This design was run with a modified .lib file in place of the original IHP SG13G2 PDK's. Gate delays, capacitances and power were changed (see the excerpt below), so these are not the results of the original IHP SG13G2. The PDK's .lef, .gds and wire RC files are unchanged.

==> config.mk <==
export PLATFORM = ihp-sg13g2
export DESIGN_NAME = segled_scan_ndigit
export DESIGN_NICKNAME = d
export VERILOG_FILES = /design/src/rtl/segled_pkg.sv /design/src/rtl/bcd_dabble_seq.sv /design/src/rtl/segled_scan_ndigit.sv
export SDC_FILE = /design/constraint.sdc
export NUM_CORES = 1
export LEC_CHECK = 0
export BUFFER_PORTS_ARGS = -buffer_cell sg13g2_buf_2
export CORE_MARGIN = 24
export CORE_UTILIZATION = 25
export DETAILED_ROUTE_END_ITERATION = 8
export GPL_TIMING_DRIVEN = 0
export HOLD_SLACK_MARGIN = 0.08
export LIB_FILES = /design/modified/sg13g2_stdcell_typ_1p20V_25C.lib
export PLACE_DENSITY_LB_ADDON = 0.05
export SYNTH_ARGS = -nofsm -noshare
export SYNTH_HDL_FRONTEND = slang
export SYNTH_SLANG_ARGS = --single-unit
==> constraint.sdc <==
create_clock -name sys_clk -period 1.15 [get_ports sys_clk]
set_input_delay 0.2875 -clock sys_clk [delete_from_list [all_inputs] [get_ports sys_clk]]
set_output_delay 0.2875 -clock sys_clk [all_outputs]
set_load 0.05 [all_outputs]
==> src/rtl/segled_pkg.sv <==
// Shared types and constants for the multiplexed seven-segment scanner:
// converter state encoding, glyph patterns and the BCD sizing helper.
package segled_pkg;

  typedef enum logic [1:0] {
    IDLE   = 2'd0,
    SHIFT  = 2'd1,
    COMMIT = 2'd2
  } conv_state_t;

  // Active-high patterns, bit 0 = a .. bit 6 = g
  localparam logic [6:0] GLYPH_0     = 7'h3F;
  localparam logic [6:0] GLYPH_1     = 7'h06;
  localparam logic [6:0] GLYPH_2     = 7'h5B;
  localparam logic [6:0] GLYPH_3     = 7'h4F;
  localparam logic [6:0] GLYPH_4     = 7'h66;
  localparam logic [6:0] GLYPH_5     = 7'h6D;
  localparam logic [6:0] GLYPH_6     = 7'h7D;
  localparam logic [6:0] GLYPH_7     = 7'h07;
  localparam logic [6:0] GLYPH_8     = 7'h7F;
  localparam logic [6:0] GLYPH_9     = 7'h6F;
  localparam logic [6:0] GLYPH_MINUS = 7'h40;
  localparam logic [6:0] GLYPH_BLANK = 7'h00;

  // Decimal digits needed for a data_w-bit unsigned value (1233/4096 ~ log10(2))
  function automatic int bcd_digits(input int data_w);
    return ((data_w * 1233) >> 12) + 1;
  endfunction

  function automatic logic [6:0] glyph_of(input logic [3:0] digit);
    logic [6:0] g;
    case (digit)
      4'd0:    g = GLYPH_0;
      4'd1:    g = GLYPH_1;
      4'd2:    g = GLYPH_2;
      4'd3:    g = GLYPH_3;
      4'd4:    g = GLYPH_4;
      4'd5:    g = GLYPH_5;
      4'd6:    g = GLYPH_6;
      4'd7:    g = GLYPH_7;
      4'd8:    g = GLYPH_8;
      4'd9:    g = GLYPH_9;
      default: g = GLYPH_BLANK;
    endcase
    return g;
  endfunction

endpackage

==> src/rtl/bcd_dabble_seq.sv <==
// Sequential binary-to-BCD converter (double-dabble, one bit per cycle)
// with sign/magnitude capture and a one-cycle commit strobe.
module bcd_dabble_seq
  import segled_pkg::*;
#(
  parameter int DATA_W = 32,
  parameter int BCD_W  = 4 * bcd_digits(32)
) (
  input  logic              sys_clk,
  input  logic              sys_rst_n,
  input  logic              in_valid,
  input  logic [DATA_W-1:0] in_data,
  input  logic              in_signed,
  output logic              in_ready,
  output logic              commit,
  output logic [BCD_W-1:0]  bcd,
  output logic              neg
);

  localparam int                CNT_W      = $clog2(DATA_W);
  localparam logic [CNT_W-1:0]  LAST_SHIFT = CNT_W'(DATA_W - 1);

  conv_state_t               state_r;
  conv_state_t               state_s;
  logic [CNT_W-1:0]          cnt_r;
  logic [DATA_W-1:0]         bin_r;
  logic [BCD_W-1:0]          bcd_r;
  logic                      neg_r;
  logic                      ready_r;
  logic                      commit_r;
  logic                      neg_in_s;
  logic [DATA_W:0]           mag_s;
  logic [BCD_W-1:0]          adj_s;
  logic [BCD_W+DATA_W-1:0]   shifted_s;

  // Magnitude is one bit wider so the most negative input negates cleanly
  always_comb begin
    neg_in_s = in_signed & in_data[DATA_W-1];
    if (neg_in_s) begin
      mag_s = {1'b0, ~in_data} + {{DATA_W{1'b0}}, 1'b1};
    end else begin
      mag_s = {1'b0, in_data};
    end
  end

  // Add-3 correction on every nibble, then shift the combined register
  always_comb begin
    adj_s = bcd_r;
    for (int i = 0; i < BCD_W / 4; i++) begin
      if (bcd_r[4*i +: 4] >= 4'd5) begin
        adj_s[4*i +: 4] = bcd_r[4*i +: 4] + 4'd3;
      end else begin
        adj_s[4*i +: 4] = bcd_r[4*i +: 4];
      end
    end
    shifted_s = {adj_s, bin_r} << 1;
  end

  // Next-state logic
  always_comb begin
    state_s = state_r;
    case (state_r)
      IDLE: begin
        if (in_valid) begin
          state_s = SHIFT;
        end else begin
          state_s = IDLE;
        end
      end
      SHIFT: begin
        if (cnt_r == LAST_SHIFT) begin
          state_s = COMMIT;
        end else begin
          state_s = SHIFT;
        end
      end
      COMMIT:  state_s = IDLE;
      default: state_s = IDLE;
    endcase
  end

  // State register plus flags decoded one cycle early so they are registered
  always_ff @(posedge sys_clk or negedge sys_rst_n) begin
    if (!sys_rst_n) begin
      state_r  <= IDLE;
      ready_r  <= 1'b1;
      commit_r <= 1'b0;
    end else begin
      state_r  <= state_s;
      ready_r  <= (state_s == IDLE);
      commit_r <= (state_s == COMMIT);
    end
  end

  // Datapath: load on accept, shift while converting, hold otherwise
  always_ff @(posedge sys_clk or negedge sys_rst_n) begin
    if (!sys_rst_n) begin
      cnt_r <= '0;
      bin_r <= '0;
      bcd_r <= '0;
      neg_r <= 1'b0;
    end else begin
      case (state_r)
        IDLE: begin
          cnt_r <= '0;
          if (in_valid) begin
            bin_r <= mag_s[DATA_W-1:0];
            // Bit DATA_W is pre-shifted into the BCD field (never set in practice)
            bcd_r <= {{(BCD_W-1){1'b0}}, mag_s[DATA_W]};
            neg_r <= neg_in_s;
          end else begin
            bin_r <= bin_r;
            bcd_r <= bcd_r;
            neg_r <= neg_r;
          end
        end
        SHIFT: begin
          cnt_r <= cnt_r + CNT_W'(1);
          bcd_r <= shifted_s[BCD_W+DATA_W-1:DATA_W];
          bin_r <= shifted_s[DATA_W-1:0];
        end
        default: begin
          cnt_r <= cnt_r;
        end
      endcase
    end
  end

  assign in_ready = ready_r;
  assign commit   = commit_r;
  assign bcd      = bcd_r;
  assign neg      = neg_r;

endmodule

==> src/rtl/segled_scan_ndigit.sv <==
// N-digit multiplexed seven-segment driver: converts a binary value to
// decimal, applies blanking/sign/overflow rules and scans the digits.
module segled_scan_ndigit
  import segled_pkg::*;
#(
  parameter int NUM_DIGITS  = 4,
  parameter int DATA_W      = 32,
  parameter int SCAN_DIV    = 50000,
  parameter int SEG_ACT_LOW = 1,
  parameter int DIG_ACT_LOW = 1
) (
  input  logic                  sys_clk,
  input  logic                  sys_rst_n,
  input  logic                  in_valid,
  input  logic [DATA_W-1:0]     in_data,
  input  logic                  in_signed,
  output logic                  in_ready,
  input  logic                  blank_en,
  input  logic [NUM_DIGITS-1:0] dp_mask,
  output logic [7:0]            seg,
  output logic [NUM_DIGITS-1:0] dig_sel,
  output logic                  overflow
);

  localparam int BCD_DIGITS = bcd_digits(DATA_W);
  localparam int BCD_W      = 4 * BCD_DIGITS;
  localparam int IDX_W      = $clog2(NUM_DIGITS);
  localparam int PRE_W      = $clog2(SCAN_DIV);

  localparam logic [7:0]            SEG_OFF = (SEG_ACT_LOW != 0) ? 8'hFF : 8'h00;
  localparam logic [NUM_DIGITS-1:0] DIG_OFF = (DIG_ACT_LOW != 0) ? {NUM_DIGITS{1'b1}}
                                                                   : {NUM_DIGITS{1'b0}};
  localparam logic [PRE_W-1:0]      PRE_LAST = PRE_W'(SCAN_DIV - 1);
  localparam logic [IDX_W-1:0]      IDX_LAST = IDX_W'(NUM_DIGITS - 1);

  logic                  conv_commit_s;
  logic [BCD_W-1:0]      conv_bcd_s;
  logic                  conv_neg_s;

  logic [BCD_W-1:0]      disp_bcd_r;
  logic                  disp_neg_r;
  logic                  disp_ovf_r;
  logic [PRE_W-1:0]      pre_r;
  logic [IDX_W-1:0]      idx_r;

  logic [BCD_W-1:0]      view_bcd_s;
  logic                  view_neg_s;
  int                    cnt_s;
  int                    pos_s;
  logic                  ovf_s;
  logic [3:0]            nib_s;
  logic [6:0]            glyph_s;
  logic [7:0]            seg_raw_s;
  logic [7:0]            seg_next_s;
  logic [NUM_DIGITS-1:0] onehot_s;

  bcd_dabble_seq #(
    .DATA_W (DATA_W),
    .BCD_W  (BCD_W)
  ) u_dabble (
    .sys_clk   (sys_clk),
    .sys_rst_n (sys_rst_n),
    .in_valid  (in_valid),
    .in_data   (in_data),
    .in_signed (in_signed),
    .in_ready  (in_ready),
    .commit    (conv_commit_s),
    .bcd       (conv_bcd_s),
    .neg       (conv_neg_s)
  );

  // During COMMIT the fresh result is shown so the output register picks it up
  // on the same edge the display register loads
  always_comb begin
    if (conv_commit_s) begin
      view_bcd_s = conv_bcd_s;
      view_neg_s = conv_neg_s;
    end else begin
      view_bcd_s = disp_bcd_r;
      view_neg_s = disp_neg_r;
    end
  end

  // Significant digit count and fit check
  always_comb begin
    cnt_s = 1;
    for (int i = 1; i < BCD_DIGITS; i++) begin
      if (view_bcd_s[4*i +: 4] != 4'd0) begin
        cnt_s = i + 1;
      end else begin
        cnt_s = cnt_s;
      end
    end
    ovf_s = (cnt_s + (view_neg_s ? 1 : 0)) > NUM_DIGITS;
  end

  // Display register: loads only when the converter commits
  always_ff @(posedge sys_clk or negedge sys_rst_n) begin
    if (!sys_rst_n) begin
      disp_bcd_r <= '0;
      disp_neg_r <= 1'b0;
      disp_ovf_r <= 1'b0;
    end else if (conv_commit_s) begin
      disp_bcd_r <= conv_bcd_s;
      disp_neg_r <= conv_neg_s;
      disp_ovf_r <= ovf_s;
    end else begin
      disp_bcd_r <= disp_bcd_r;
      disp_neg_r <= disp_neg_r;
      disp_ovf_r <= disp_ovf_r;
    end
  end

  // Slot prescaler and digit index
  always_ff @(posedge sys_clk or negedge sys_rst_n) begin
    if (!sys_rst_n) begin
      pre_r <= '0;
      idx_r <= '0;
    end else if (pre_r == PRE_LAST) begin
      pre_r <= '0;
      idx_r <= (idx_r == IDX_LAST) ? '0 : idx_r + IDX_W'(1);
    end else begin
      pre_r <= pre_r + PRE_W'(1);
      idx_r <= idx_r;
    end
  end

  // Glyph for the digit currently being scanned
  always_comb begin
    pos_s = int'(idx_r);
    nib_s = 4'd0;
    for (int i = 0; i < BCD_DIGITS; i++) begin
      if (i == pos_s) begin
        nib_s = view_bcd_s[4*i +: 4];
      end else begin
        nib_s = nib_s;
      end
    end
    glyph_s = GLYPH_BLANK;
    if (blank_en) begin
      if (pos_s < cnt_s) begin
        glyph_s = glyph_of(nib_s);
      end else if (view_neg_s && (pos_s == cnt_s)) begin
        glyph_s = GLYPH_MINUS;
      end else begin
        glyph_s = GLYPH_BLANK;
      end
    end else begin
      if (view_neg_s && (pos_s == NUM_DIGITS - 1)) begin
        glyph_s = GLYPH_MINUS;
      end else begin
        glyph_s = glyph_of(nib_s);
      end
    end
    if (ovf_s) begin
      seg_raw_s = {1'b0, GLYPH_MINUS};
    end else begin
      seg_raw_s = {dp_mask[idx_r], glyph_s};
    end
  end

  // Dark on the first cycle of each slot to avoid ghosting across digits
  always_comb begin
    seg_next_s = (pre_r == '0) ? 8'h00 : seg_raw_s;
    onehot_s   = '0;
    for (int i = 0; i < NUM_DIGITS; i++) begin
      onehot_s[i] = (pos_s == i);
    end
  end

  // Output registers, polarity applied here only
  always_ff @(posedge sys_clk or negedge sys_rst_n) begin
    if (!sys_rst_n) begin
      seg     <= SEG_OFF;
      dig_sel <= DIG_OFF;
    end else begin
      seg     <= seg_next_s ^ SEG_OFF;
      dig_sel <= onehot_s ^ DIG_OFF;
    end
  end

  assign overflow = disp_ovf_r;

endmodule

==> ihp-sg13g2_excerpts/config.mk <==
# Excerpt of ihp-sg13g2/config.mk
# A value set with ?= is a default, which the design's own settings replace.
export DONT_USE_CELLS += \
sg13g2_lgcp_1 \
sg13g2_sighold \
sg13g2_slgcp_1 \
sg13g2_dfrbp_2
export IO_PLACER_V ?= Metal2
export IO_PLACER_H ?= Metal3
export CORE_MARGIN ?= 17.5
export PLACE_DENSITY ?= 0.65
export MIN_ROUTING_LAYER    ?= Metal2
export MAX_ROUTING_LAYER    ?= Metal5
==> ihp-sg13g2_excerpts/tech.lef <==
# Excerpt of ihp-sg13g2/lef/sg13g2_tech.lef
LAYER Metal1
  TYPE ROUTING ;
  DIRECTION HORIZONTAL ;
  PITCH 0.42 ;
  WIDTH 0.16 ;
END Metal1
LAYER Metal2
  TYPE ROUTING ;
  DIRECTION VERTICAL ;
  PITCH 0.48 ;
  WIDTH 0.20 ;
END Metal2
LAYER Metal3
  TYPE ROUTING ;
  DIRECTION HORIZONTAL ;
  PITCH 0.42 ;
  WIDTH 0.20 ;
END Metal3
LAYER Metal4
  TYPE ROUTING ;
  DIRECTION VERTICAL ;
  PITCH 0.48 ;
  WIDTH 0.20 ;
END Metal4
LAYER Metal5
  TYPE ROUTING ;
  DIRECTION HORIZONTAL ;
  PITCH 0.42 ;
  WIDTH 0.20 ;
END Metal5
# Excerpt of ihp-sg13g2/lef/sg13g2_stdcell.lef
SITE CoreSite
  CLASS CORE ;
  SIZE 0.48 BY 3.78 ;
END CoreSite
==> ihp-sg13g2_excerpts/setRC.tcl <==
# Excerpt of ihp-sg13g2/setRC.tcl
# Resistance in kohm and capacitance in pF, per um of wire. Final timing uses extracted values instead.
set_layer_rc -layer Metal2 -resistance 2.53519E-03 -capacitance 1.69121E-04
set_layer_rc -layer Metal3 -resistance 1.54329E-03 -capacitance 1.82832E-04
set_layer_rc -layer Metal4 -resistance 6.31424E-04 -capacitance 1.66454E-04
set_layer_rc -layer Metal5 -resistance 6.84051E-04 -capacitance 8.57431E-05
set_wire_rc -signal -resistance 2.07259E-03 -capacitance 1.73072E-04
set_wire_rc -clock -resistance 2.48603E-03 -capacitance 1.44812E-04
==> ihp-sg13g2_excerpts/modified/cells.lib <==
/* Modified .lib (not the original IHP SG13G2 values) */
/* Excerpt of the modified library that the flow read. It holds, for a selection of cell families,
   the type with the most total area after synthesis of the first run. It also covers part of the
   worst setup path after synthesis of the first run. Some of that path's arcs have their delay
   table, with only the index points near the path's slews and loads. Of an arc's conditions, only
   those that set its delay on the path are kept. Further tables are examples, with their first few
   index points only. Other cells, attributes and tables are omitted. */
/* /design/modified/sg13g2_stdcell_typ_1p20V_25C.lib (modified) */
library (sg13g2_stdcell_typ_1p20V_25C) {
  delay_model : table_lookup;
  capacitive_load_unit (1,pf);
  leakage_power_unit : "1pW";
  time_unit : "1ns";
  voltage_unit : "1V";
  input_threshold_pct_fall : 50;
  input_threshold_pct_rise : 50;
  nom_voltage : 1.2;
  output_threshold_pct_fall : 50;
  output_threshold_pct_rise : 50;
  slew_lower_threshold_pct_fall : 20;
  slew_lower_threshold_pct_rise : 20;
  slew_upper_threshold_pct_fall : 80;
  slew_upper_threshold_pct_rise : 80;
  power_lut_template (POWER_7x7ds1) {
    variable_1 : input_transition_time;
    variable_2 : total_output_net_capacitance;
  }
  lu_table_template (TIMING_DELAY_7x7ds1) {
    variable_1 : input_net_transition;
    variable_2 : total_output_net_capacitance;
  }
  power_lut_template (passive_POWER_7x1ds1) {
    variable_1 : input_transition_time;
  }
  cell (sg13g2_a22oi_1) {
    area : 10.8486;
    cell_leakage_power : 245.791;
    pin (Y) {
      direction : "output";
      function : "!((A1*A2)+(B1*B2))";
      timing () {
        related_pin : "A1";
        timing_sense : negative_unate;
        timing_type : combinational;
        cell_rise (TIMING_DELAY_7x7ds1) {
          index_1 ("0.0186, 0.0966, 0.174");
          index_2 ("0.001, 0.0234, 0.039");
          values ( \
            "0.0362305, 0.124318, 0.184746", \
            "0.0549588, 0.146634, 0.207311", \
            "0.0660958, 0.165208, 0.226429" \
          );
        }
      }
    }
    pin (A1) {
      direction : "input";
      capacitance : 0.00307257;
      rise_capacitance : 0.00304976;
      fall_capacitance : 0.00309538;
    }
    pin (A2) {
      direction : "input";
      capacitance : 0.00306473;
      rise_capacitance : 0.00311559;
      fall_capacitance : 0.00301389;
    }
    pin (B1) {
      direction : "input";
      capacitance : 0.00300749;
      rise_capacitance : 0.0031433;
      fall_capacitance : 0.00287169;
    }
    pin (B2) {
      direction : "input";
      capacitance : 0.00298524;
      rise_capacitance : 0.003048;
      fall_capacitance : 0.00292248;
    }
  }
  cell (sg13g2_and2_1) {
    area : 9.072;
    cell_leakage_power : 137.61;
    pin (X) {
      direction : "output";
      function : "(A*B)";
      timing () {
        related_pin : "A";
        timing_sense : positive_unate;
        timing_type : combinational;
        cell_rise (TIMING_DELAY_7x7ds1) {
          index_1 ("0.0186, 0.0966, 0.174");
          index_2 ("0.001, 0.0234, 0.039");
          values ( \
            "0.0391155, 0.0796984, 0.105483", \
            "0.0581074, 0.0992645, 0.125004", \
            "0.0705705, 0.112215, 0.138088" \
          );
        }
      }
    }
    pin (A) {
      direction : "input";
      capacitance : 0.00216118;
      rise_capacitance : 0.00216271;
      fall_capacitance : 0.00215963;
    }
    pin (B) {
      direction : "input";
      capacitance : 0.0021557;
      rise_capacitance : 0.00220107;
      fall_capacitance : 0.00211033;
    }
  }
  cell (sg13g2_buf_1) {
    area : 7.2576;
    cell_leakage_power : 190.848;
    pin (X) {
      direction : "output";
      function : "A";
      timing () {
        related_pin : "A";
        timing_sense : positive_unate;
        timing_type : combinational;
        cell_rise (TIMING_DELAY_7x7ds1) {
          index_1 ("0.0186, 0.0966, 0.174");
          index_2 ("0.001, 0.0234");
          values ( \
            "0.0273355, 0.0634233", \
            "0.0456359, 0.0820754", \
            "0.0570834, 0.0939284" \
          );
        }
      }
    }
    pin (A) {
      direction : "input";
      capacitance : 0.00183335;
      rise_capacitance : 0.00185711;
      fall_capacitance : 0.00180958;
    }
  }
  cell (sg13g2_dfrbpq_1) {
    area : 48.9888;
    cell_leakage_power : 959.77;
    pin (Q) {
      direction : "output";
      function : "IQ";
      timing () {
        related_pin : "CLK";
        timing_sense : non_unate;
        timing_type : rising_edge;
        cell_rise (TIMING_DELAY_7x7ds1) {
          index_1 ("0.0186, 0.0966, 0.174");
          index_2 ("0.001, 0.0234, 0.039");
          values ( \
            "0.123486, 0.175029, 0.209249", \
            "0.153168, 0.205165, 0.239476", \
            "0.173446, 0.225348, 0.25965" \
          );
        }
      }
    }
    pin (CLK) {
      direction : "input";
      capacitance : 0.00243732;
      rise_capacitance : 0.00261303;
      fall_capacitance : 0.00223232;
      internal_power () {
        rise_power (passive_POWER_7x1ds1) {
          index_1 ("0.0186, 0.0966, 0.174");
          values ( \
            "0.0107154, 0.0103407, 0.0103663" \
          );
        }
      }
    }
    pin (D) {
      direction : "input";
      capacitance : 0.00124927;
      rise_capacitance : 0.00124039;
      fall_capacitance : 0.00125815;
    }
    pin (RESET_B) {
      direction : "input";
      capacitance : 0.00447626;
      rise_capacitance : 0.004485;
      fall_capacitance : 0.00446897;
    }
    ff (IQ,IQN) {
      clear : "RESET_B'";
      clocked_on : "CLK";
      next_state : "D";
    }
  }
  cell (sg13g2_inv_1) {
    area : 5.4432;
    cell_leakage_power : 58.593;
    pin (Y) {
      direction : "output";
      function : "!(A)";
      timing () {
        related_pin : "A";
        timing_sense : negative_unate;
        timing_type : combinational;
        cell_rise (TIMING_DELAY_7x7ds1) {
          index_1 ("0.0186, 0.0966");
          index_2 ("0.001, 0.0234");
          values ( \
            "0.013984, 0.0577299", \
            "0.0270867, 0.0866177" \
          );
        }
      }
    }
    pin (A) {
      direction : "input";
      capacitance : 0.00200722;
      rise_capacitance : 0.00204344;
      fall_capacitance : 0.001971;
    }
  }
  cell (sg13g2_mux2_1) {
    area : 18.144;
    cell_leakage_power : 376.899;
    pin (X) {
      direction : "output";
      function : "(!S*A0)+(S*A1)";
      timing () {
        related_pin : "A0";
        timing_sense : positive_unate;
        timing_type : combinational;
        cell_rise (TIMING_DELAY_7x7ds1) {
          index_1 ("0.0186, 0.0966");
          index_2 ("0.001, 0.0234, 0.039");
          values ( \
            "0.0668757, 0.126655, 0.16423", \
            "0.0969375, 0.156998, 0.194655" \
          );
        }
      }
      internal_power () {
        related_pin : "S";
        rise_power (POWER_7x7ds1) {
          index_1 ("0.0186, 0.0966, 0.174");
          index_2 ("0.001, 0.0234");
          values ( \
            "0.0147951, 0.0154155", \
            "0.0146463, 0.0152352", \
            "0.0145954, 0.0150689" \
          );
        }
      }
    }
    pin (A0) {
      direction : "input";
      capacitance : 0.00208541;
      rise_capacitance : 0.00211726;
      fall_capacitance : 0.00205356;
    }
    pin (A1) {
      direction : "input";
      capacitance : 0.00216346;
      rise_capacitance : 0.00219518;
      fall_capacitance : 0.00213174;
    }
    pin (S) {
      direction : "input";
      capacitance : 0.00378773;
      rise_capacitance : 0.00382244;
      fall_capacitance : 0.00375302;
    }
  }
  cell (sg13g2_nand2_1) {
    area : 7.2576;
    cell_leakage_power : 77.1833;
    pin (Y) {
      direction : "output";
      function : "!(A*B)";
    }
    pin (A) {
      direction : "input";
      capacitance : 0.00251076;
      rise_capacitance : 0.00254705;
      fall_capacitance : 0.00247447;
    }
    pin (B) {
      direction : "input";
      capacitance : 0.00259096;
      rise_capacitance : 0.00269355;
      fall_capacitance : 0.00248837;
    }
  }
  cell (sg13g2_nand3_1) {
    area : 9.072;
    pin (Y) {
      direction : "output";
      function : "!(A*B*C)";
      timing () {
        related_pin : "A";
        timing_sense : negative_unate;
        timing_type : combinational;
        cell_fall (TIMING_DELAY_7x7ds1) {
          index_1 ("0.0186, 0.0966");
          index_2 ("0.001, 0.0234");
          values ( \
            "0.0298721, 0.122565", \
            "0.047206, 0.147615" \
          );
        }
      }
    }
    pin (A) {
      direction : "input";
      capacitance : 0.0025054;
      rise_capacitance : 0.00253669;
      fall_capacitance : 0.00247411;
    }
    pin (B) {
      direction : "input";
      capacitance : 0.00261826;
      rise_capacitance : 0.00270997;
      fall_capacitance : 0.00252654;
    }
    pin (C) {
      direction : "input";
      capacitance : 0.00259188;
      rise_capacitance : 0.00269722;
      fall_capacitance : 0.00248654;
    }
  }
  cell (sg13g2_nor2_1) {
    area : 7.2576;
    cell_leakage_power : 89.5574;
    pin (Y) {
      direction : "output";
      function : "!(A+B)";
    }
    pin (A) {
      direction : "input";
      capacitance : 0.00255417;
      rise_capacitance : 0.00253023;
      fall_capacitance : 0.00257811;
    }
    pin (B) {
      direction : "input";
      capacitance : 0.00245201;
      rise_capacitance : 0.00251393;
      fall_capacitance : 0.00239009;
    }
  }
  cell (sg13g2_nor2b_1) {
    area : 9.072;
    pin (Y) {
      direction : "output";
      function : "!(A+!B_N)";
      timing () {
        related_pin : "A";
        timing_sense : negative_unate;
        timing_type : combinational;
        cell_rise (TIMING_DELAY_7x7ds1) {
          index_1 ("0.0186, 0.0966");
          index_2 ("0.001, 0.0234");
          values ( \
            "0.0250786, 0.119342", \
            "0.0413604, 0.144386" \
          );
        }
      }
    }
    pin (A) {
      direction : "input";
      capacitance : 0.00245572;
      rise_capacitance : 0.0025178;
      fall_capacitance : 0.00239365;
    }
    pin (B_N) {
      direction : "input";
      capacitance : 0.00190338;
      rise_capacitance : 0.00192875;
      fall_capacitance : 0.00187802;
    }
  }
  cell (sg13g2_o21ai_1) {
    area : 9.072;
    cell_leakage_power : 254.546;
    pin (Y) {
      direction : "output";
      function : "!((A1+A2)*B1)";
      timing () {
        related_pin : "A2";
        timing_sense : negative_unate;
        timing_type : combinational;
        cell_fall (TIMING_DELAY_7x7ds1) {
          index_1 ("0.0186, 0.0966");
          index_2 ("0.001, 0.0234");
          values ( \
            "0.0302782, 0.102928", \
            "0.0481755, 0.129931" \
          );
        }
      }
      internal_power () {
        related_pin : "B1";
        rise_power (POWER_7x7ds1) {
          index_1 ("0.0186, 0.0966, 0.174");
          index_2 ("0.001, 0.0234");
          values ( \
            "0.00255469, 0.00332939", \
            "0.00232333, 0.00297335", \
            "0.00254701, 0.00275514" \
          );
        }
      }
    }
    pin (A1) {
      direction : "input";
      capacitance : 0.0030344;
      rise_capacitance : 0.00311776;
      fall_capacitance : 0.00295103;
    }
    pin (A2) {
      direction : "input";
      capacitance : 0.00300654;
      rise_capacitance : 0.00317479;
      fall_capacitance : 0.00283829;
    }
    pin (B1) {
      direction : "input";
      capacitance : 0.00288867;
      rise_capacitance : 0.00296966;
      fall_capacitance : 0.00280768;
    }
  }
  cell (sg13g2_or4_1) {
    area : 14.5152;
    cell_leakage_power : 234.566;
    pin (X) {
      direction : "output";
      function : "(A+B+C+D)";
      timing () {
        related_pin : "D";
        timing_sense : positive_unate;
        timing_type : combinational;
        cell_fall (TIMING_DELAY_7x7ds1) {
          index_1 ("0.0186, 0.0966");
          index_2 ("0.001, 0.0234");
          values ( \
            "0.0773944, 0.125091", \
            "0.0916168, 0.139509" \
          );
        }
      }
    }
    pin (A) {
      direction : "input";
      capacitance : 0.00225143;
      rise_capacitance : 0.00226289;
      fall_capacitance : 0.00223997;
    }
    pin (B) {
      direction : "input";
      capacitance : 0.00217252;
      rise_capacitance : 0.00220306;
      fall_capacitance : 0.00214199;
    }
    pin (C) {
      direction : "input";
      capacitance : 0.00214402;
      rise_capacitance : 0.00218837;
      fall_capacitance : 0.00209968;
    }
    pin (D) {
      direction : "input";
      capacitance : 0.00207259;
      rise_capacitance : 0.00216332;
      fall_capacitance : 0.00198187;
    }
  }
  cell (sg13g2_xnor2_1) {
    area : 14.5152;
    cell_leakage_power : 194.767;
    pin (Y) {
      direction : "output";
      function : "!(A^B)";
    }
    pin (A) {
      direction : "input";
      capacitance : 0.00427256;
      rise_capacitance : 0.00429778;
      fall_capacitance : 0.00424734;
    }
    pin (B) {
      direction : "input";
      capacitance : 0.00386712;
      rise_capacitance : 0.0038833;
      fall_capacitance : 0.00385093;
    }
  }
  cell (sg13g2_xor2_1) {
    area : 14.5152;
    pin (X) {
      direction : "output";
      function : "(A^B)";
      timing () {
        related_pin : "B";
        timing_sense : positive_unate;
        timing_type : combinational;
        when : "!A";
        cell_rise (TIMING_DELAY_7x7ds1) {
          index_1 ("0.0186, 0.0966");
          index_2 ("0.001, 0.0234");
          values ( \
            "0.0576413, 0.156577", \
            "0.0817555, 0.182364" \
          );
        }
      }
    }
    pin (A) {
      direction : "input";
      capacitance : 0.00436641;
      rise_capacitance : 0.00441837;
      fall_capacitance : 0.00431443;
    }
    pin (B) {
      direction : "input";
      capacitance : 0.00390306;
      rise_capacitance : 0.00396475;
      fall_capacitance : 0.00384138;
    }
  }
}
The following results are with the modified .lib, not the original.
# After elaboration in Yosys (flattened, before gate mapping)
# Memories as Yosys holds them, arrays and structs flattened.
# Index checks and enable logic that the tools add are counted.
dict set report classes {
  n_addsub 15
  order_cmp 13
  n_eq_ne 13
  muxes 45
  n_bitwise 4
  n_reduce_logical 19
}
# operator n
set op_table {}
lappend op_table {{$mux 32} 3}
lappend op_table {{$mux 40} 2}
lappend op_table {{$pmux 40 s2} 1}
lappend op_table {{$pmux 32 s2} 1}
lappend op_table {{$mux 4} 14}
lappend op_table {{$ge 4x3->1 const B} 10}
lappend op_table {{$add 4x2->4 const B} 9}
lappend op_table {{$reduce_bool 4->1} 9}
lappend op_table {{$add 32x1->33 const B} 1}
lappend op_table {{$mux 33} 1}
lappend op_table {{$add 32x2->32} 1}
lappend op_table {{$eq 3x32->1} 1}
lappend op_table {{$gt 32x4->1 const B} 1}
lappend op_table {{$logic_not 32->1} 1}
lappend op_table {{$lt 3x32->1} 1}
lappend op_table {{$not 32->32} 1}
lappend op_table {{$mux 7} 4}
lappend op_table {{$add 16x1->16 const B} 1}
lappend op_table {{$eq 16x16->1 const B} 1}
lappend op_table {{$logic_not 16->1} 1}
lappend op_table {{$mux 16} 1}
lappend op_table {{$mux 8} 2}
lappend op_table {{$mux 3} 5}
lappend op_table {{$pmux 5 s2} 1}
lappend op_table {{21 further kinds} 36}
dict set report totals {
  reg_bits 154
  mem_bits_ro 224
  inputBits 41
  out_inout_bits 14
  word_cells 125
  mem_count 2
}
# memory depth word_bits read_ports rd_clocked_by_memory_dff write_ports line
set mem_list {}
lappend mem_list {{(name not given)} 16 7 1 0 0 segled_pkg.sv:32} ;# case (digit)
lappend mem_list {{(name not given)} 16 7 1 0 0 segled_pkg.sv:32}

# Logic depth before layout (Yosys ltp)
# Gate-level depths: netlist of the first run.
dict set report logic_depth {
  depth_word 19
  depth_mapped 12
  ltp_nobuf 8
}

# Hierarchy
# Synthesis of the first run repeated with hierarchy kept, for this count alone.
dict set report hier_totals {
  hier_cells 857
  hier_area_um2 14859.6
}
# module n_inst cells_each area_per_inst_um2 seq_area_each_um2
set by_module_without_submodules {}
lappend by_module_without_submodules {bcd_dabble_seq 1 552 8489.3 3968.1}
lappend by_module_without_submodules {segled_scan_ndigit 1 305 6370.3 3527.2}

# Worst setup path after synthesis of the first run
# Ideal clock, no wire load.
dict set report synth_path {
  kind {input to register}
  startpoint {input in_data[0]}
  endpoint {register u_dabble.bin_r[29]}
  t_arrival_ns 0.903
  setup_slack_ns 0.152
  path_stages 10
  path_buffers 3
  cell_sequence {buf_1 or4_1 buf_1 nor2b_1 buf_1 nand3_1 or4_1 o21ai_1 xor2_1 o21ai_1}
}
dict set report synth_via {
  elab_chain_cells 5
}
# element line
set synth_rtl {}
lappend synth_rtl {{from (decl)} segled_scan_ndigit.sv:15} ;# input logic [DATA_W-1:0] in_data,
lappend synth_rtl {{$not 32->32} bcd_dabble_seq.sv:40} ;# mag_s = {1'b0, ~in_data} + {{DATA_W{1'b0}}, 1'b1};
lappend synth_rtl {{$add 32x1->33} bcd_dabble_seq.sv:40}
lappend synth_rtl {{$mux 33} bcd_dabble_seq.sv:39} ;# if (neg_in_s) begin
lappend synth_rtl {{$mux 32} bcd_dabble_seq.sv:106} ;# if (in_valid) begin
lappend synth_rtl {{$pmux 32 s2} bcd_dabble_seq.sv:103} ;# case (state_r)
lappend synth_rtl {{to (signal assigned)} bcd_dabble_seq.sv:107} ;# bin_r <= mag_s[DATA_W-1:0];
lappend synth_rtl {{to (signal assigned)} bcd_dabble_seq.sv:112} ;# bin_r <= bin_r;
lappend synth_rtl {{to (signal assigned)} bcd_dabble_seq.sv:120} ;# bin_r <= shifted_s[DATA_W-1:0];
lappend synth_rtl {{to (decl)} bcd_dabble_seq.sv:26} ;# logic [DATA_W-1:0] bin_r;
# Every way passes these cells. The select of a mux whose other input is x is not followed.
# A chain may end at the register's enable or synchronous reset.

# Final worst setup path of the first run
dict set report layout_path {
  startpoint {register u_dabble.commit_r, in the netlist u_dabble.commit}
  endpoint {register seg[4]}
}
dict set report layout_via {
  elab_chain_cells 17
  word_cells_on_any_way 37
}
# element line
set layout_rtl {}
lappend layout_rtl {{from (decl)} bcd_dabble_seq.sv:30} ;# logic commit_r;
lappend layout_rtl {{from (signal assigned)} bcd_dabble_seq.sv:91} ;# commit_r <= (state_s == COMMIT);
lappend layout_rtl {{$mux 40 (*)} --}
lappend layout_rtl {{net view_bcd_s[6]} segled_scan_ndigit.sv:46} ;# logic [BCD_W-1:0] view_bcd_s;
lappend layout_rtl {{parallel branches: the longest is 13 deep, another holds $add 32x2->32} --}
lappend layout_rtl {{$mux 8 (*)} segled_scan_ndigit.sv:155} ;# if (ovf_s) begin
lappend layout_rtl {{$mux 8 (*)} segled_scan_ndigit.sv:164} ;# seg_next_s = (pre_r == '0) ? 8'h00 : seg_raw_s;
lappend layout_rtl {{$not 8->8 (no line) (*)} --}
lappend layout_rtl {{to (signal assigned)} segled_scan_ndigit.sv:177} ;# seg <= seg_next_s ^ SEG_OFF;
lappend layout_rtl {{to (decl)} segled_scan_ndigit.sv:20} ;# output logic [7:0] seg,
# Mark *: on every way through the listed nets, which the timed path passes.

# Cells and area after synthesis of the first run, for the excerpt's cell types
# cell n area_um2
set synth_cell_usage {}
lappend synth_cell_usage {dfrbpq_1 153 7495.3}
lappend synth_cell_usage {o21ai_1 92 834.6}
lappend synth_cell_usage {mux2_1 43 780.2}
lappend synth_cell_usage {xnor2_1 39 566.1}
lappend synth_cell_usage {a22oi_1 50 542.4}
lappend synth_cell_usage {buf_1 62 450.0}
lappend synth_cell_usage {nor2_1 58 420.9}
lappend synth_cell_usage {nand2_1 57 413.7}
lappend synth_cell_usage {inv_1 62 337.5}
lappend synth_cell_usage {xor2_1 19 275.8}
lappend synth_cell_usage {nand3_1 25 226.8}
lappend synth_cell_usage {and2_1 17 154.2}
lappend synth_cell_usage {or4_1 7 101.6}
lappend synth_cell_usage {nor2b_1 4 36.3}
lappend synth_cell_usage {{other types (22)} 198 2387.8}
lappend synth_cell_usage {total 886 15023.2}

# Slew, load and delay along the worst setup path after synthesis of the first run
# Ideal clock, no wire load.
dict set report synth_path_start {
  kind {input to register}
  port_arrival_ns 0.2875
}
# cell pins edge_in_out input_transition_ns output_load_pF arc_delay_ns out_arrival_ns
set synth_path_arcs {}
lappend synth_path_arcs {buf_1 {A -> X} {fall -> fall} 0.0000 0.0129 0.0407 0.3282}
lappend synth_path_arcs {or4_1 {B -> X} {fall -> fall} 0.0268 0.0018 0.1030 0.4312}
lappend synth_path_arcs {buf_1 {A -> X} {fall -> fall} 0.0211 0.0101 0.0419 0.4731}
lappend synth_path_arcs {nor2b_1 {A -> Y} {fall -> rise} 0.0225 0.0019 0.0295 0.5026}
lappend synth_path_arcs {buf_1 {A -> X} {rise -> rise} 0.0251 0.0192 0.0583 0.5609}
lappend synth_path_arcs {nand3_1 {A -> Y} {rise -> fall} 0.0480 0.0069 0.0614 0.6224}
lappend synth_path_arcs {or4_1 {D -> X} {fall -> fall} 0.0605 0.0076 0.0992 0.7215}
lappend synth_path_arcs {o21ai_1 {A2 -> Y} {fall -> rise} 0.0313 0.0040 0.0649 0.7864}
lappend synth_path_arcs {xor2_1 {B -> X} {rise -> rise} 0.0596 0.0032 0.0800 0.8664}
lappend synth_path_arcs {o21ai_1 {A2 -> Y} {rise -> fall} 0.0420 0.0013 0.0365 0.9030}
dict set report synth_path_end {
  t_arrival_ns 0.9030
  required_time_ns 1.0552
  setup_slack_ns 0.1522
}

The following results are with the modified .lib, not the original.
==> impl_summary.md, run 1 <==
Clocking
In this run the deepest clock path goes through 3 buffers. The hold buffer count at CTS is 0. TritonCTS built the clock tree. CTS built an H-tree with a depth of 5.

In this run the clock root is driven by a buf_8. The number of buffers created by CTS is between 40 and 50. The clock-pin transition on the worst setup and hold timing paths is roughly 0.01 ns. Clock latency on the worst-skew pair, taken at its later pin, is 0.17 ns. For this design, the sink count on the clock tree is 153.

Timing
The hold violation count in the final report is 0. Setup violations remaining at the end of the flow were counted as 0. The max-fanout violation count is 1. Measured against its own limit, the worst slew margin works out to a little under 90%. The final critical path takes up a little over nine tenths of the cycle. After layout, the worst setup slack is between 0.05 and 0.06 ns. Derived from the worst setup path, the maximum achievable clock frequency is roughly 0.9 GHz.

The final critical delay including setup and external delays is roughly 1.1 ns. The setup clock skew after layout is 0.00349 ns. The transition time of the tightest slew-check pin is 0.308 ns. The max-slew violation count was 0.

Place
The post-placement cell count is 1006. The worst-case setup slack after placement is -0.525 ns. The count of buffers inserted at the top-level ports is 51. The routability congestion estimate is about 0.50. The detailed-placement wirelength estimate is between 20000 and 30000 um.

Critical path
The cell count of the worst reg-to-reg path is 12. The endpoint identified for the worst register-to-register timing path is seg[4]. The delay of the slowest cell on the worst path is 0.17 ns.

The worst setup path is launched from a register. Walking the worst path, the cells encountered are buf_8 -> buf_2 -> mux2_1 -> mux4_1 -> buf_2 -> buf_2 -> nor2_2 -> o21ai_1 -> or4_1 -> or3_1 -> buf_4 -> nor3_2. In this run the worst path has a maximum fanout of 8.

The count of buffering cells on the critical path with inverters included is 5. STA puts the critical path data arrival time at between 1 and 1.5 ns. The required time at the worst-slack endpoint is 1.23 ns. The most numerous cell type found on the critical path is buf_2. The worst register-to-register path begins at u_dabble.commit. Setup slack on the worst reg-to-reg path comes out at between 0.05 and 0.06 ns. By startpoint and endpoint, the worst setup path is classified as register to register. The slowest stage cell on the critical path is mux4_1. The cell type group with the largest total delay on the critical path is multiplexers.

The critical path capture point type is a register.

Synth
For this run, the number of Yosys warnings is 1. dfrbpq_1 takes more of the synthesized area than any other cell. The most common flop cell mapped by yosys is dfrbpq_1. After synthesis, the cell types taking the most area are dfrbpq_1 50%, o21ai_1 5.6%, mux2_1 5.2%, xnor2_1 3.8%, a22oi_1 3.6%. After synthesis, flip-flops and latches occupy between 40% and 50% of the total area. The commonest cells after synthesis are 153 x dfrbpq_1, 92 x o21ai_1, 62 x buf_1, 62 x inv_1, 58 x nor2_1. After synthesis, the largest area contributor takes up between 40% and 50% of total cell area.

Each instance of the synthesized netlist takes up on average roughly 17 um2. The number of different library cells used by synthesis comes to 36. The post-synthesis net count is between 900 and 1k. The number of standard cells after synthesis is just under 900. The netlist area before placement is approximately 0.015 mm2. The synthesized design contains between 150 and 200 register bits.

dfrbpq_1 is the most common cell in the netlist.

Worst hold path
The path class of the tightest hold or removal check is register to register. The hold-critical path depth is 2. The hold path startpoint is idx_r[1]. The path with the worst hold slack has its endpoint at dig_sel[2].

Outcome
The run finished, with violations left. The final reports fail on fanout limit.

Pwr
The cell area power density is around 1200 mW/mm2. The static leakage is a little under 4000 nW. The worst ir drop on vdd is about 14000 uV.

Route
The total detailed-routing wirelength is around 36000 um. In the routed layout, each cell is associated on average with a via count of just over 6. The detailed-route DRC error count is 0. The detailed-route wire length per cell is around 33 um.

The count of nets left with antenna violations after detail routing is 0. Detailed routing inserted a total of between 6k and 7k vias. The iteration-0 DRC count of the detailed router is about 340.

The number of detailed-route iterations in the first pass is 4.

Run
The max capacitance violation total is 0.

Floorplan
The row count is 64. From bottom edge to top edge, the die measures ~290 um. The total I/O pin count is 55.

The die covers approximately 0.086 mm2. The placeable core region is between 0.05 and 0.06 mm2. The starting utilization of the core area is about a quarter. From left edge to right edge, the die measures between 200 and 300 um. The well tap count is 0.

Layout
The final cell count without fillers is approximately 1.1k. The final layout net count is 1117. The area added between synthesis and finish is 19.4%. The repair_antennas step left the layout with diodes totalling 0. The fraction of final layout cells sized beyond drive strength 1 is between 10% and 20%.

Global routing
Entering global routing, the biggest net connects 17 pins. The total grt overflow is 0. The global-route wire length before repair is ~54000 um. The via count of the first global-routing pass is between 7k and 8k. The aggregate global-route resource usage is 5.63%. The initial antenna violation count is 0.
## logic make-up (layout without fill, tap and decap cells)
kind of cell	after synthesis	count (layout)	share of synthesized area, %
DFF	153	153	49.9
AOI/OAI and AO/OA	199	199	13.2
and+or+nand+nor	272	272	16.7
buffers and inverters	157	352	8.37
xor gates and xnor gates	58	58	5.60
muxes	47	47	6.21
## where the power goes
group	internal (mW)	switching, mW
clock	4.99	1.72
combinational	2.69	2.32
sequential	9.13	0.381
## worst min-delay path: stages (launching register included)
cell	delay (ns)
dfrbpq_1	0.13
inv_1	0.03
nor2_1	0.02
## how the worst max path moves through the flow
stage               slack, ns              from                  to  cells past startpoint
detailed placement      -0.53   u_dabble.commit     u_dabble.bcd[3]                     14
floorplan                0.15        in_data[0]  u_dabble.bin_r[29]                     10
CTS                      0.01  u_dabble.bcd[20]              seg[4]                     10
global route            -0.01   u_dabble.commit              seg[4]                     13
global placement        -0.42         sys_rst_n           pre_r[14]                      1
finish                   0.05   u_dabble.commit              seg[4]                     12
## metrics by stage
step	utilization, %	power, mW	TNS [ns]	hold WS (ns)	area, um2
floorplan	-	13.1	0	0.193	15000
global placement	26.2	14.2	-58.96	0.209	15500
detailed placement	27.0	14.3	-34.23	0.202	16000
CTS	30.0	21.3	0	0.205	17800
global route	30.3	22.3	-0.0275	0.215	17900
finish	30.3	21.2	0	0.201	17900
## placed cells by master, fill, tap and decap left out, types with 3 or more instances in the layout
| cell type | count |
|---|---|
| dfrbpq_1 | 153 |
| buf_1 | 115 |
| o21ai_1 | 92 |
| buf_2 | 89 |
| inv_1 | 61 |
| nor2_1 | 57 |
| nand2_1 | 57 |
| a22oi_1 | 50 |
| buf_8 | 41 |
| mux2_1 | 41 |
| xnor2_1 | 39 |
| a21oi_1 | 36 |
| nor3_1 | 28 |
| buf_4 | 26 |
| nand3_1 | 25 |
| nand2b_1 | 19 |
| xor2_1 | 19 |
| buf_16 | 17 |
| and2_1 | 17 |
| nor4_1 | 16 |
| a21o_1 | 13 |
| nor4_2 | 10 |
| a221oi_1 | 8 |
| nand4_1 | 7 |
| or4_1 | 7 |
| and4_1 | 6 |
| nor2_2 | 4 |
| or2_1 | 4 |
| mux4_1 | 4 |
| nor2b_1 | 4 |
| nor3_2 | 3 |
## area by class of cell
cell class | instances | area [um2]
multi-input combinational | 576 | 6320
inverter | 64 | 361
clock buffer | 56 | 1570
timing repair buffer | 139 | 1260
buffer | 93 | 931
fill | 3969 | 41300
sequential | 153 | 7500
## routing by layer
| layer | vias up | wire length, um | GRT usage [%] |
|---|---|---|---|
| Metal1 | 3566 | - | - |
| Metal2 | 3064 | 18800 | 13.2 |
| Metal3 | 51 | 17000 | 9.60 |
| Metal4 | 0 | 388 | 0 |
| Metal5 | - | 0 | 0 |
## state kept, by name, summed over array words and instances, names as in the netlist
register,count
dig_sel,4
disp_bcd_r,40
disp_neg_r,1
idx_r,2
overflow,1
pre_r,16
seg,8
u_dabble.bcd,40
u_dabble.bin_r,32
u_dabble.cnt_r,5
u_dabble.commit,1
u_dabble.in_ready,1
u_dabble.neg,1
u_dabble.state_r,1
## what timing repair did
item                                   CTS  global route
setup buffers                            8            11
setup endpoints to repair              109            52
cloned                                   0             0
gates resized for setup                 42            17
endpoints found under the hold margin    0             0
pin swaps                                3            13
No activity file was read; power rests on OpenSTA's default activity.
==> run 2: changes to the inputs <==
Settings changed: CORE_ASPECT_RATIO from default to 0.7.
The following results are with the modified .lib, not the original.
==> impl_summary.md, run 2 (synthesized netlist as in run 1, its figures left out) <==
Route
The number of detailed-route iterations in the first pass is 4 (unchanged). The total detailed-routing wirelength is 36400 um (was 36200 um). The count of nets left with antenna violations after detail routing is 0 (unchanged).

The detailed-route DRC error count is 0 (unchanged). The iteration-0 DRC count of the detailed router came to 219 (was 339). The routed via count is 6685 (was 6681). The via density per instance is 6.19 (was 6.18). The detailed-route wire length per cell is 33.7 um (was 33.5 um).

Critical path
The worst-case register-to-register setup slack is 0.04 ns (was 0.05 ns). The cell count of the worst reg-to-reg path is 12 (unchanged). The required time at the worst-slack endpoint is 1.19 ns (was 1.23 ns).

The maximum fanout along the worst path was 8 (unchanged). The cell repeated most along the worst path was buf_4 (was buf_2). The slowest stage cell on the critical path is mux4_1 (unchanged). The capture instance of the worst register-to-register path is seg[4] (unchanged). The critical path capture point type is a register (unchanged). The critical setup path kind is register to register (unchanged). Worst-path cell chain: buf_8 -> buf_4 -> mux2_1 -> mux4_1 -> buf_4 -> buf_4 -> nor2_2 -> o21ai_1 -> or4_1 -> or3_1 -> buf_8 -> nor3_2 (was buf_8 -> buf_2 -> mux2_1 -> mux4_1 -> buf_2 -> buf_2 -> nor2_2 -> o21ai_1 -> or4_1 -> or3_1 -> buf_4 -> nor3_2). The arrival time at the worst endpoint was 1.15 ns (was 1.17 ns). The critical register-to-register path startpoint was u_dabble.commit (unchanged). The startpoint type of the worst setup path was a register (unchanged). The delay of the slowest cell on the worst path is 0.18 ns (was 0.17 ns).

Global routing
The aggregate global-route resource usage is 5.58% (was 5.63%). The initial antenna violation count is 0 (unchanged). The via count of the first global-routing pass is 7275 (was 7253). The total grt overflow is 0 (unchanged). The maximum number of pins on one net before global-route repair was 17 (unchanged). The global-route wire length before repair is 54500 um (was 54200 um).

Pwr
The total design power is 24.0 mW (was 21.2 mW). The static leakage was 3860 nW (was 3930 nW). The cell area power density is 1280 mW/mm2 (was 1180 mW/mm2). The worst ir drop on vdd is 14500 uV (was 14200 uV).

Worst hold path
The hold path startpoint is idx_r[0] (was idx_r[1]). The hold-critical path endpoint is dig_sel[0] (was dig_sel[2]). The hold-critical path depth came to 2 (unchanged).

The worst min-delay path class is register to register (unchanged).

Floorplan
The die extent in y is 253 um (was 293 um). The total I/O pin count came to 55 (unchanged). The horizontal die dimension is 341 um (was 293 um). The starting utilization of the core area is 25.6% (was 25.4%). The placeable core region is 0.0587 mm2 (was 0.0592 mm2). The well tap count is 0 (unchanged).

The row count was 53 (was 64). The die area came to 0.0863 mm2 (was 0.0859 mm2).

Clocking
The cell at the root of the clock tree is buf_16 (was buf_8). The worst-case clock buffer depth came to 3 (unchanged). The clock-pin transition on the worst setup and hold timing paths came to 0.01 ns (about the same). The number of levels in the clock H-tree is 5 (unchanged). The clock sink total is 153 (unchanged). The number of buffers created by CTS was 49 (unchanged).

The CTS tree is built (unchanged). The later-pin clock latency in the skew report was 0.14 ns (was 0.17 ns).

Timing
The final critical delay including setup and external delays is 1.11 ns (was 1.10 ns). The setup clock skew after layout is 0.00202 ns (was 0.00349 ns). The hold violation count in the final report came to 0 (unchanged). The setup TNS is 0 ns (unchanged). The worst max-slew margin expressed relative to the limit is 88.9% (was 87.7%). The final critical-path share of the clock period was 96.4% (was 95.4%). The tightest hold margin is 0.209 ns (was 0.201 ns). The number of failing setup endpoints in the final timing report was 0 (unchanged). The transition time of the tightest slew-check pin came to 0.278 ns (was 0.308 ns). The max-slew violation count is 0 (unchanged). The max-fanout violation count was 1 (unchanged). The achievable frequency was 0.902 GHz (was 0.912 GHz). The final worst slack is 0.0418 ns (was 0.0532 ns).

Setup repair after global routing could not meet its margin everywhere.

Layout
Commonest non-fill, non-tap cells in the layout: 153 x dfrbpq_1, 114 x buf_1, 92 x o21ai_1, 91 x buf_2, 61 x inv_1 (was 153 x dfrbpq_1, 115 x buf_1, 92 x o21ai_1, 89 x buf_2, 61 x inv_1). The most common library cell in the layout ignoring fill and taps is dfrbpq_1 (unchanged). The area added between synthesis and finish came to 24.3% (was 19.4%).

The number of diodes added for antenna fixing was 0 (unchanged). The fraction of final layout cells sized beyond drive strength 1 is 18.5% (was 18.2%). The final layout net count is 1116 (was 1117). The end-of-flow core utilization is 31.8% (was 30.3%). The finished layout cell area is 0.0187 mm2 (was 0.0179 mm2). The final cell count without fillers was 1080 (was 1081).

Place
The count of buffers inserted at the top-level ports is 51 (unchanged). The post-place instance area was 0.0160 mm2 (about the same). The routability congestion estimate came to 0.460 (was 0.498). The worst-case setup slack after placement is -0.474 ns (was -0.525 ns).

The post-placement cell count came to 1005 (was 1006). The detailed-placement wirelength estimate is 28100 um (was 27300 um).

Outcome
Run status: complete, but fails checks (unchanged). Failing checks: fanout limit (unchanged).

Run
The max capacitance violation total is 0 (unchanged).
## run 2: report_power, final
group          internal, mW  switching, mW
clock network          7.44           1.98
registers              9.14          0.384
logic                  2.67           2.34
## run 2: cell type report
| class | instances | area (um2) |
|---|---|---|
| buffer | 93 | 925 |
| clock buffer | 56 | 2290 |
| fill | 3857 | 40000 |
| inverter | 64 | 361 |
| multi-input combinational | 576 | 6340 |
| sequential | 153 | 7500 |
| timing repair buffer | 138 | 1270 |
## run 2: how the worst max path moves through the flow
| stage | startpoint | end | slack (ns) | depth (start not counted) |
|---|---|---|---|---|
| after floorplan | in_data[0] | u_dabble.bin_r[29] | 0.15 | 10 |
| after global routing | u_dabble.commit | seg[6] | -0.05 | 11 |
| after CTS | u_dabble.commit | u_dabble.bcd[22] | 0.004 | 15 |
| final | u_dabble.commit | seg[4] | 0.04 | 12 |
| after global placement | sys_rst_n | u_dabble.in_ready | -0.49 | 1 |
| after detailed placement | u_dabble.commit | u_dabble.bcd[3] | -0.47 | 14 |
## run 2: worst max-delay path, delay by kind of cell, from the launching register on
| family | cells | cell delay (ns) |
|---|---|---|
| compound gates | 1 | 0.05 |
| buf+inv | 5 | 0.23 |
| flops | 1 | 0.14 |
| mux | 2 | 0.33 |
| simple gates | 4 | 0.26 |
## run 2: repair_timing
item                       CTS  global route
setup endpoints to repair  108            74
gates cloned                 0             0
resized for setup           45            17
hold buffers                 0             0
setup buffers                9            10
pin swaps                    5            13
## run 2: layer usage
metal	vias to the layer above	track usage, %	wire length [um]
Metal5	-	0	0
Metal4	0	0	283
Metal3	33	11.0	19600
Metal2	3100	11.3	16500
Metal1	3552	-	-
==> run 3: changes to the inputs <==
Settings changed: BUFFER_PORTS_ARGS -buffer_cell sg13g2_buf_2 to -buffer_cell sg13g2_buf_4, CORE_UTILIZATION 25 to 30.
The following results are with the modified .lib, not the original.
==> impl_summary.md, run 3 (synthesized netlist as in run 1, its figures left out) <==
Route
The detailed-route wire length per cell is 31.5 um (was 33.7 um). The routed via count is 6682 (was 6685). The count of nets left with antenna violations after detail routing is 0 (unchanged). The via density per instance is 6.18 (was 6.19).

The iteration-0 DRC count of the detailed router is 243 (was 219). The total detailed-routing wirelength came to 34100 um (was 36400 um). The number of detailed-route iterations in the first pass was 4 (unchanged).

The detailed-route DRC error count is 0 (unchanged).

Global routing
The Metal4 track demand over resource is 0% (unchanged). The via count of the first global-routing pass was 7211 (was 7275). The aggregate global-route resource usage is 6.15% (was 5.58%). The total grt overflow is 0 (unchanged). The initial antenna violation count is 0 (unchanged). The Metal3 demand-to-capacity share in global routing was 11.8% (was 11.0%). The most heavily used metal layer in global routing is Metal2 (unchanged). The maximum number of pins on one net before global-route repair came to 17 (unchanged). The global-route wire length before repair came to 52100 um (was 54500 um). The global routing usage on Metal2 is 12.8% (was 11.3%).

Clocking
The worst-case clock buffer depth is 3 (unchanged). The number of buffers created by CTS is 49 (unchanged). The later-pin clock latency in the skew report is 0.18 ns (was 0.14 ns).

The clock-pin transition on the worst setup and hold timing paths is 0.01 ns (about the same). The CTS tree is built (unchanged). The number of levels in the clock H-tree is 5 (unchanged). The clock sink total was 153 (unchanged). The cell at the root of the clock tree is buf_8 (was buf_16).

The hold buffer count at CTS was 0 (unchanged).

Floorplan
The die extent in y was 235 um (was 253 um). The horizontal die dimension is 315 um (was 341 um). The die area was 0.0742 mm2 (was 0.0863 mm2). The well tap count was 0 (unchanged). The row count came to 48 (was 53).

The starting utilization of the core area came to 31.0% (was 25.6%). The placeable core region is 0.0485 mm2 (was 0.0587 mm2). The total I/O pin count came to 55 (unchanged).

Pwr
The switching power share of the total is 20.8% (was 19.7%). The switching power is 4.42 mW (was 4.71 mW). The sequential fraction of design power is 44.7% (was 39.7%).

The total design power was 21.3 mW (was 24.0 mW). The clock network fraction of design power is 31.4% (was 39.3%). The static leakage is 2950 nW (was 3860 nW). The internal power contribution is 16.9 mW (was 19.2 mW). The cell area power density is 1170 mW/mm2 (was 1280 mW/mm2). The share of total power in combinational logic came to 23.9% (was 20.9%). The worst ir drop on vdd was 13900 uV (was 14500 uV).

Place
The detailed-placement wirelength estimate is 26500 um (was 28100 um). The count of buffers inserted at the top-level ports is 51 (unchanged). The routability congestion estimate is 0.468 (was 0.460). The worst-case setup slack after placement is -0.368 ns (was -0.474 ns).

Layout
The number of fill cells is 3114 (was 3857). The sequential cell area is 0.00750 mm2 (unchanged). The area taken by multi-input logic gates was 0.00634 mm2 (about the same).

Commonest non-fill, non-tap cells in the layout: 153 x dfrbpq_1, 123 x buf_1, 92 x o21ai_1, 66 x buf_4, 61 x inv_1 (was 153 x dfrbpq_1, 114 x buf_1, 92 x o21ai_1, 91 x buf_2, 61 x inv_1). The final layout net count is 1118 (was 1116). The number of diodes added for antenna fixing came to 0 (unchanged). The area added between synthesis and finish is 21.2% (was 24.3%). The most common library cell in the layout ignoring fill and taps is dfrbpq_1 (unchanged). The fraction of final layout cells sized beyond drive strength 1 is 17.8% (was 18.5%).

Critical path
The slowest stage cell on the critical path is nor4_2 (was mux4_1). The count of buffering cells on the critical path with inverters included is 6 (was 5). The critical setup path kind is register to register (unchanged). The critical path capture point type is a register (unchanged). Worst-path cell chain: buf_8 -> buf_16 -> buf_16 -> mux2_1 -> nor4_2 -> buf_2 -> buf_8 -> nand2_2 -> or4_1 -> or3_1 -> buf_8 -> nor3_2 (was buf_8 -> buf_4 -> mux2_1 -> mux4_1 -> buf_4 -> buf_4 -> nor2_2 -> o21ai_1 -> or4_1 -> or3_1 -> buf_8 -> nor3_2). The delay of the slowest cell on the worst path is 0.20 ns (was 0.18 ns). The required time at the worst-slack endpoint is 1.23 ns (was 1.19 ns). The cell type group with the largest total delay on the critical path is simple AND/OR/NAND/NOR gates (was multiplexers). The arrival time at the worst endpoint is 1.18 ns (was 1.15 ns).

The startpoint type of the worst setup path is a register (unchanged). The cell repeated most along the worst path is buf_8 (was buf_4). The maximum fanout along the worst path is 8 (unchanged).

Run
The max capacitance violation total is 0 (unchanged).

Timing
The setup TNS was 0 ns (unchanged). The achievable frequency is 0.913 GHz (was 0.902 GHz). The final critical delay including setup and external delays came to 1.10 ns (was 1.11 ns). The hold violation count in the final report is 0 (unchanged). The setup clock skew after layout is 0.00411 ns (was 0.00202 ns).

The max-slew violation count is 0 (unchanged). The number of failing setup endpoints in the final timing report is 0 (unchanged). The transition time of the tightest slew-check pin came to 0.306 ns (was 0.278 ns).

The tightest hold margin is 0.206 ns (was 0.209 ns). The final worst slack is 0.0543 ns (was 0.0418 ns). The worst max-slew margin expressed relative to the limit is 87.8% (was 88.9%). The final critical-path share of the clock period came to 95.3% (was 96.4%). The max-fanout violation count is 1 (unchanged).

Outcome
Failing checks: fanout limit (unchanged). Run status: complete, but fails checks (unchanged).

Worst hold path
The worst min-delay path class is register to register (unchanged).
## run 3: cell types whose count changed in the layout (fill, tap and decap cells not counted)
cell     delta
buf_2      -51
buf_4      +42
buf_8      +35
buf_16     -33
buf_1       +9
a21oi_1     +1
a21oi_2     -1
mux2_1      -1
mux2_2      +1
## run 3: final timing paths
path | start | end | cells after the start | slack (ns)
max in group asynchronous | sys_rst_n | disp_bcd_r[27] | 5 | 0.44
worst max-delay path | u_dabble.commit | seg[4] | 12 | 0.05
worst min-delay path | idx_r[1] | dig_sel[2] | 2 | 0.21
worst min register to register | idx_r[1] | dig_sel[2] | 2 | 0.21
worst max register to register | u_dabble.commit | seg[4] | 12 | 0.05
min in group asynchronous | sys_rst_n | pre_r[9] | 2 | 0.32
## run 3: power by group through the flow
stage / Clock [mW] / Combinational, mW / Sequential [mW]
after floorplan: 0 / 3.65 / 9.41
after global placement: 0 / 4.70 / 9.54
after detailed placement: 0 / 4.83 / 9.53
after CTS: 6.73 / 4.95 / 9.51
after global routing: 6.99 / 5.65 / 9.62
final: 6.67 / 5.09 / 9.51
## run 3: through the flow
step / instance area [um2] / std cells / util [%]
floorplan: 15000 / 886 / -
global placement: 15800 / 937 / 32.5
detailed placement: 16300 / 1004 / 33.5
CTS: 18000 / 1066 / 37.1
global route: 18200 / 1082 / 37.5
finish: 18200 / 1082 / 37.5
## run 3: metal layers
metal / routed length [um] / vias up
Metal1: - / 3564
Metal2: 16200 / 3070
Metal3: 17800 / 48
Metal4: 157 / 0
Metal5: 0 / -
## run 3: final cells by class
class | count | area share, %
multi-input combinational | 576 | 34.8
inverter | 64 | 1.98
buffer | 91 | 4.96
clock buffer | 56 | 8.61
timing repair buffer | 142 | 8.51
sequential | 153 | 41.2
## run 3: what timing repair did
action | CTS | global route
endpoints found under the setup margin | 95 | 66
setup buffers | 8 | 16
pin swaps | 2 | 12
resized for setup | 32 | 19
## run 3: tightest hold or removal path, cell delays in order (launching register included)
cell and delay, ns:
dfrbpq_1 0.13, inv_1 0.03, nor2_1 0.02
